--- src/rtl/shift_right_seq.sv ---
// shift_right_seq -- multi-cycle right shifter, one bit position per clock.
//
// An operand is loaded on an accepted start. It is then shifted right by one
// bit on each clock, shamt times in total, and done is pulsed for one cycle
// with the result.
//
// Optional feature: define SHIFT_ROT_EN to compile the rotate-right path for
// op 2'b10. When SHIFT_ROT_EN is undefined, op 2'b10 behaves as SRL.
//
// Ports:
//   clk        in   1        clock, rising edge
//   rst_n      in   1        asynchronous active-low reset
//   start      in   1        request; sampled only in IDLE
//   op         in   2        00 SRL, 01 SRA, 10 ROR, 11 reserved (SRL)
//   data_in    in   WIDTH    operand, latched on accept
//   shamt      in   SHAMT_W  shift amount 0..WIDTH-1, latched on accept
//   busy       out  1        high in SHIFT and DONE
//   done       out  1        one-cycle result-valid pulse
//   data_out   out  WIDTH    working/result register
//   carry_out  out  1        last bit shifted out of bit 0
//
// state | meaning
// ------+------------------------------------------------------------
// IDLE  | waiting for start; data_out/carry_out hold the last result
// SHIFT | one bit position per clock until the latched count runs out
// DONE  | result valid, done=1 for this single cycle

module shift_right_seq #(
  parameter int WIDTH   = 8,
  parameter int SHAMT_W = 3
) (
  input  logic               clk,
  input  logic               rst_n,
  input  logic               start,
  input  logic [1:0]         op,
  input  logic [WIDTH-1:0]   data_in,
  input  logic [SHAMT_W-1:0] shamt,
  output logic               busy,
  output logic               done,
  output logic [WIDTH-1:0]   data_out,
  output logic               carry_out
);

  typedef enum logic [1:0] {
    S_IDLE  = 2'b00,
    S_SHIFT = 2'b01,
    S_DONE  = 2'b10
  } state_t;

  state_t             state, state_nxt;
  logic [1:0]         op_q;
  logic [SHAMT_W-1:0] count;
  logic               fill;
  logic               accept;

  assign accept = (state == S_IDLE) && start;

  always_ff @(posedge clk or negedge rst_n) begin
    if (!rst_n) begin
      state <= S_IDLE;
    end else begin
      state <= state_nxt;
    end
  end

  always_comb begin
    state_nxt = state;
    case (state)
      S_IDLE: begin
        if (start) begin
          state_nxt = (shamt == '0) ? S_DONE : S_SHIFT;
        end
      end
      S_SHIFT: begin
        if (count == SHAMT_W'(1)) begin
          state_nxt = S_DONE;
        end
      end
      S_DONE:  state_nxt = S_IDLE;
      default: state_nxt = S_IDLE;
    endcase
  end

  // Bit entering at the MSB on each shift step.
  always_comb begin
    fill = 1'b0;
    case (op_q)
      2'b01:   fill = data_out[WIDTH-1];
`ifdef SHIFT_ROT_EN
      2'b10:   fill = data_out[0];
`endif
      default: fill = 1'b0;
    endcase
  end

  always_ff @(posedge clk or negedge rst_n) begin
    if (!rst_n) begin
      data_out  <= '0;
      carry_out <= 1'b0;
      op_q      <= 2'b00;
      count     <= '0;
    end else if (accept) begin
      data_out  <= data_in;
      carry_out <= 1'b0;
      op_q      <= op;
      count     <= shamt;
    end else if (state == S_SHIFT) begin
      data_out  <= {fill, data_out[WIDTH-1:1]};
      carry_out <= data_out[0];
      count     <= count - SHAMT_W'(1);
    end
  end

  // Decoded straight from the state register, so there is no path from inputs.
  assign busy = (state != S_IDLE);
  assign done = (state == S_DONE);

endmodule

--- config.mk ---
export PLATFORM = ihp-sg13g2
export DESIGN_NAME = shift_right_seq
export DESIGN_NICKNAME = d
export VERILOG_FILES = /design/src/rtl/shift_right_seq.sv
export SDC_FILE = /design/constraint.sdc
export NUM_CORES = 1
export LEC_CHECK = 0
export ABC_AREA = 1
export ABC_CLOCK_PERIOD_IN_PS = 800
export CAP_MARGIN = 20
export CORE_AREA = 17 17 80 83
export DETAILED_ROUTE_END_ITERATION = 7
export DIE_AREA = 0 0 97 100
export DONT_BUFFER_PORTS = 1
export GPL_TIMING_DRIVEN = 0
export SETUP_SLACK_MARGIN = 0.02
export SLEW_MARGIN = 15
export SYNTH_ARGS = -nofsm -noshare
export SYNTH_HDL_FRONTEND = slang
export SYNTH_SLANG_ARGS = --single-unit
--- constraint.sdc ---
create_clock -name clk -period 0.8 [get_ports clk]
set_input_delay 0.12 -clock clk [delete_from_list [all_inputs] [get_ports clk]]
set_output_delay 0.12 -clock clk [all_outputs]
set_load 0.05 [all_outputs]
==> results.md, run 1 <==
* Status: complete, but fails checks
* Violated checks: negative setup slack
* Crit. End Element: output port
* Unrepaired setup endpoints after global routing: yes
* CP cell instances: buf_1, nor2_2
* Antenna violations before repair at 0
* Most common cell after layout, fill and taps aside: nand2_1
* Post-DRT Antenna Nets at 0
* First-pass GRT wire length at 4507 um
* Worst Setup SP: state[0]$_DFFE_PN0P_
* P_sw at 1359 uW
* Antenna cell count at 0
* Die area at 9700 um^2
* TritonCTS clock tree: built
* Reg2reg path depth at 5
* R2r endpoint: data_out[3]$_DFFE_PN0P_
* Worst R2R Setup Slack at 10 ps
* Launching point of the worst reg2reg path: state[0]$_DFFE_PN0P_
* Number of vias per cell at 5.778
* Maximum clock insertion buffer count at 2
* Maximum vdd drop at 0.01227 V
* RD Place Congestion at 0.5071
* Slowest cell on crit path: dfrbpq_2
* Routed wire per std cell at 27.81 um
* Pwr dens at 2204 nW/um^2
* Post-route setup slack at -1.067 ps
* Buf/Inv on CP at 1
* Post-Place Cells at 92
* Final nets at 126
* Most frequent cells in the layout: nand2_1, nand2_2, dfrbpq_1
* Final Instance Count excl. Fillers at 108
* 1st-iter DRT viols at 63
* Max-fanout violation count at 0
* Worst-margin pin slew at 269.9 ps
* Seq cells post-synth at 16
* Tmin final at 801.1 ps
* Post-DP HPWL at 2066 um
* Comb pwr share at 37.8%
* Area contributors post-synth: dfrbpq_1, nand2_1, nand3_1, buf_8, o21ai_1
* Worst path required time at 680 ps
* Final Skew at 4.619 ps
* Synth unique cells at 20
* Synthesized Nets at 105
* Tapcell Cnt at 0
* CP arrival at 680 ps
* Die X at 97 um
* Total count of hold-check failures in the final report at 0
* Die H at 100 um
* Largest stage delay, worst path at 220 ps
* Htree depth at 2
* Hold-fix buffers, CTS at 0
* GR Overflow Total at 0
* TritonCTS Buffers at 5
* HP Class: in -> async
* Cell area after synthesis at 1426 um^2
* Max-slew headroom at 89.24%
* Setup-failing EPs final at 1
* Layout area overhead at 22.90%
* Power share of the clock group at 7.8%
* Yosys warning total at 1
* Worst-Skew Late Latency at 190 ps
* Max Clk Rate at 1.248 GHz
* Slew Limit Fails at 0
* Design Power at 3863 uW
* Syn Inst Count at 89
* Vias post-DR at 624
* Remaining DRCs at 0
* Overall Global Routing Usage at 4.680%
* Total of max-cap violations at 0
* Crit share post-route at 100.1%
* # IOs at 27
* Clock tree sinks at 16
* Syn avg cell area at 16.02 um^2
* Seq/Total Area, Yosys at 54.96%
* Worst-path clk slew at 50 ps
* Share of layout cells above drive strength 1 at 35.19%
* Setup TNS at -1.067 ps
* Largest net degree at the start of global routing at 17
* Critical Path End: done
* TritonRoute pass-1 iters at 4
* Total wire length at 3003 um
* Crit path kind: reg -> out
* Placeable Area at 3774 um^2
* Finished Core Util at 46.44%
* Root buffer cell: buf_2
* P_leak at 0.1350 uW
* Number of global-route vias before repair at 648
* Sequential share of power at 54.4%
* Int Power at 2504 uW
* Crit start category: flip-flop
* Crit. path cell count at 2
* Rows at 16
* Placed inst area at 1448 um^2
* # port buffers at 0
* Effective utilization at floorplan at 37.79%
* Worst Path Max Fanout at 6
* Dominant cell type by area after synthesis: dfrbpq_1
* Net Sw Frac at 35.17%
* Delay-heaviest family, CP: flip-flops
* Fin area at 1753 um^2
* Post-synth top area share at 54.96%
==> cells by family (layout without fill, tap and decap cells) <==
family | count (synthesis) | in the layout | share of synthesized area [%]
simple gates | 52 | 52 | 29.39
compound gates | 9 | 9 | 6.611
flops | 16 | 16 | 54.96
buf+inv | 10 | 29 | 6.743
mux | 1 | 1 | 1.272
xor+xnor | 1 | 1 | 1.018
==> registers in the layout, summed over array words and instances (netlist names) <==
name,cells
op_q,2
state,2
count,3
carry_out,1
data_out,8
==> layout make-up <==
| cell class | instances | area (um^2) |
|---|---|---|
| sequential | 16 | 787.5 |
| timing repair buffer | 14 | 214.1 |
| multi-input combinational | 63 | 604.2 |
| fill | 235 | 2021 |
| inverter | 7 | 45.36 |
| buffer | 3 | 56.25 |
| clock buffer | 5 | 45.36 |
==> power by group through the flow <==
| stage | sequential, uW | combinational (uW) | clock (uW) |
|---|---|---|---|
| after floorplan | 2040 | 750 | 0 |
| after global placement | 2100 | 870 | 0 |
| after detailed placement | 2110 | 928 | 0 |
| after CTS | 2100 | 1140 | 305 |
| after global routing | 2150 | 1600 | 345 |
| final | 2100 | 1460 | 300 |
==> layer usage <==
metal	routed length (um)	global-route usage [%]	share of wire (%)	vias up
Metal2	1690	13.05	56	271
Metal3	1249	6.532	42	15
Metal5	0	0	0	-
Metal1	-	-	-	338
Metal4	64	0.1598	2.1	0
==> Yosys cell counts <==
| master | number |
|---|---|
| o21ai_1 | 5 |
| a21oi_2 | 1 |
| dfrbpq_1 | 16 |
| nor2b_2 | 1 |
| nand2b_1 | 1 |
| nor2_1 | 4 |
| nand3_1 | 9 |
| xnor2_1 | 1 |
| mux2_1 | 1 |
| and2_1 | 1 |
| a22oi_1 | 2 |
| nor3_1 | 2 |
| buf_2 | 1 |
| nor3_2 | 1 |
| inv_1 | 6 |
| inv_2 | 1 |
| buf_8 | 2 |
| nor2_2 | 1 |
| nand2_1 | 32 |
| a21o_1 | 1 |
==> timing repair <==
item                                    CTS  global route
gates resized for setup                  13            22
pin swaps                                 3             7
endpoints found under the setup margin   16            18
setup buffers                             7             5
==> metrics by stage <==
step	hold WS, ps	setup WS, ps
final	19.44	-1.067
after global placement	225.1	-3.459
after floorplan	217.0	92.90
after detailed placement	224.9	-240.0
after CTS	23.85	6.518
after global routing	5.635	-60.67
==> worst min path at each step <==
stage,start,endpoint,depth (start not counted)
2_1_floorplan,rst_n,carry_out$_DFFE_PN0P_,0
3_3_place_gp,rst_n,data_out[5]$_DFFE_PN0P_,0
3_5_place_dp,rst_n,data_out[7]$_DFFE_PN0P_,0
4_1_cts,op[0],op_q[0]$_DFFE_PN0P_,2
5_1_grt,rst_n,data_out[7]$_DFFE_PN0P_,0
6_report,rst_n,count[1]$_DFFE_PN0P_,0
(Power assumes the default switching activity.)
==> run 2: changes to the inputs <==
CORE_AREA = 20 20 83 86   (was 17 17 80 83)
DIE_AREA = 0 0 103 106   (was 0 0 97 100)
==> run 2 against run 1 <==
  * The run now ends clean
  * Clock power up 2%
  * Maximum frequency increased by 0.84%
  * Global-route usage is 0.62 points lower
  * Critical endpoint is now data_out[1]$_DFFE_PN0P_
==> results.md, run 2 (synthesized netlist as in run 1, its figures left out) <==
* P_sw at 1291 uW
* Maximum vdd drop at 0.01616 V
* CP arrival at 860 ps
* 1st-iter DRT viols at 41
* Largest net degree at the start of global routing at 17
* Tapcell Cnt at 0
* Reg2reg path depth at 5
* Die area at 10920 um^2
* Post-DRT Antenna Nets at 0
* Fill cells at 234
* Delay-heaviest family, CP: simple AND/OR/NAND/NOR gates
* Critical Path End: data_out[1]$_DFFE_PN0P_
* Most flops, register: data_out
* Worst Setup SP: state[0]$_DFFE_PN0P_
* Tmin final at 794.4 ps
* Crit. path cell count at 5
* Clock tree sinks at 16
* Post-Place Cells at 92
* Power share of the clock group at 8.3%
* Final nets at 123
* Htree depth at 2
* Crit path kind: reg -> reg
* Slowest cell on crit path: dfrbpq_2
* Effective utilization at floorplan at 37.79%
* Max-fanout violation count at 0
* R2r endpoint: data_out[1]$_DFFE_PN0P_
* Slew Limit Fails at 0
* TritonCTS clock tree: built
* Worst-margin pin slew at 264.6 ps
* Total count of hold-check failures in the final report at 0
* Vias post-DR at 644
* Launching point of the worst reg2reg path: state[0]$_DFFE_PN0P_
* Worst R2R Setup Slack at 6 ps
* Placeable Area at 3774 um^2
* Pwr dens at 2200 nW/um^2
* Regs by FF count: data_out: 8 flops, count: 3 flops
* Rows at 16
* Number of global-route vias before repair at 653
* Crit start category: flip-flop
* Die H at 106 um
* Design Power at 3688 uW
* Worst Path Max Fanout at 6
* Sequential share of power at 57.1%
* Worst path required time at 860 ps
* Buf/Inv on CP at 2
* Crit. End Element: flip-flop
* Total of max-cap violations at 0
* # IOs at 27
* CP cell instances: nor2b_2, buf_8, buf_1, nand2_1, nand3_1
* Int Power at 2397 uW
* Maximum clock insertion buffer count at 2
* Unrepaired setup endpoints after global routing: yes
* TritonRoute pass-1 iters at 4
* P_leak at 0.1409 uW
* TritonCTS Buffers at 5
* Overall Global Routing Usage at 4.065%
* GR Overflow Total at 0
* Crit share post-route at 99.30%
* Hold Slack at 27.48 ps
* Die X at 103 um
* RD Place Congestion at 0.5248
* Net Sw Frac at 35.00%
* First-pass GRT wire length at 4514 um
* HP Class: in -> async
* Worst-Skew Late Latency at 190 ps
* Layout area overhead at 17.56%
* Share of layout cells above drive strength 1 at 23.81%
* Max reg flops at 8
* Most frequent cells in the layout: nand2_1, dfrbpq_1, nand3_1
* Total wire length at 3007 um
* Final Instance Count excl. Fillers at 105
* Routed wire per std cell at 28.64 um
* Most common cell after layout, fill and taps aside: nand2_1
* Post-DP HPWL at 2104 um
* Remaining DRCs at 0
* Max-slew headroom at 89.45%
* Worst-path clk slew at 50 ps
* Antenna cell count at 0
* Comb pwr share at 34.6%
* Root buffer cell: buf_2
* Setup-failing EPs final at 0
* Final Skew at 7.805 ps
* Largest stage delay, worst path at 230 ps
* Antenna violations before repair at 0
* Max Clk Rate at 1.259 GHz
* # port buffers at 0
* Number of vias per cell at 6.133
* Status: finished, final reports clean
## run 2: worst min path at each step
stage	from	endpoint	slack, ps	cells past startpoint
after floorplan	rst_n	carry_out$_DFFE_PN0P_	220	0
after global placement	rst_n	data_out[6]$_DFFE_PN0P_	220	0
after detailed placement	rst_n	data_out[7]$_DFFE_PN0P_	220	0
after CTS	op[0]	op_q[0]$_DFFE_PN0P_	20	2
after global routing	rst_n	op_q[1]$_DFFE_PN0P_	9	0
final	rst_n	op_q[1]$_DFFE_PN0P_	30	0
## run 2: timing repair
action	4_1_cts	5_1_grt
hold buffers	0	1
setup endpoints to repair	16	17
setup buffers	6	1
resized for setup	14	6
pin swaps	3	3
hold endpoints to repair	0	1
## run 2: worst register-to-register path: cells and delay by family, from the launching register on
family | cells | stage delay (ps)
AND/OR/NAND/NOR | 3 | 260
flip-flops | 1 | 230
buffers and inverters | 2 | 180
## run 2: power groups by stage
stage	logic (uW)	registers (uW)	clock network [uW]
floorplan	750	2040	0
global placement	870	2110	0
detailed placement	915	2110	0
CTS	1140	2110	308
global route	1410	2140	343
finish	1280	2110	305
## run 2: metrics by stage
step | cell area (um^2) | utilization, % | setup WS (ps) | setup TNS [ps]
floorplan | 1426 | - | 92.90 | 0
global placement | 1426 | 37.79 | -9.323 | -25.35
detailed placement | 1448 | 38.37 | -219.9 | -2248
CTS | 1597 | 42.31 | 6.718 | 0
global route | 1677 | 44.42 | -32.18 | -288.7
finish | 1677 | 44.42 | 5.594 | 0
## run 2: layout make-up
class,instances,area [um^2],area share (%)
plain buffers,3,56.25,3.355
clock buffers,5,45.36,2.706
inverters,7,43.55,2.597
multi-input cells,63,560.7,33.44
flip-flops and latches,16,787.5,46.97
repair buffers,11,183.3,10.93
## run 2: routing by layer
layer / track usage, % / part of all wire (%) / wire (um)
Metal5: 0 / 0 / 0
Metal4: 0 / 2.5 / 76
Metal3: 6.550 / 44 / 1327
Metal2: 10.25 / 53 / 1602
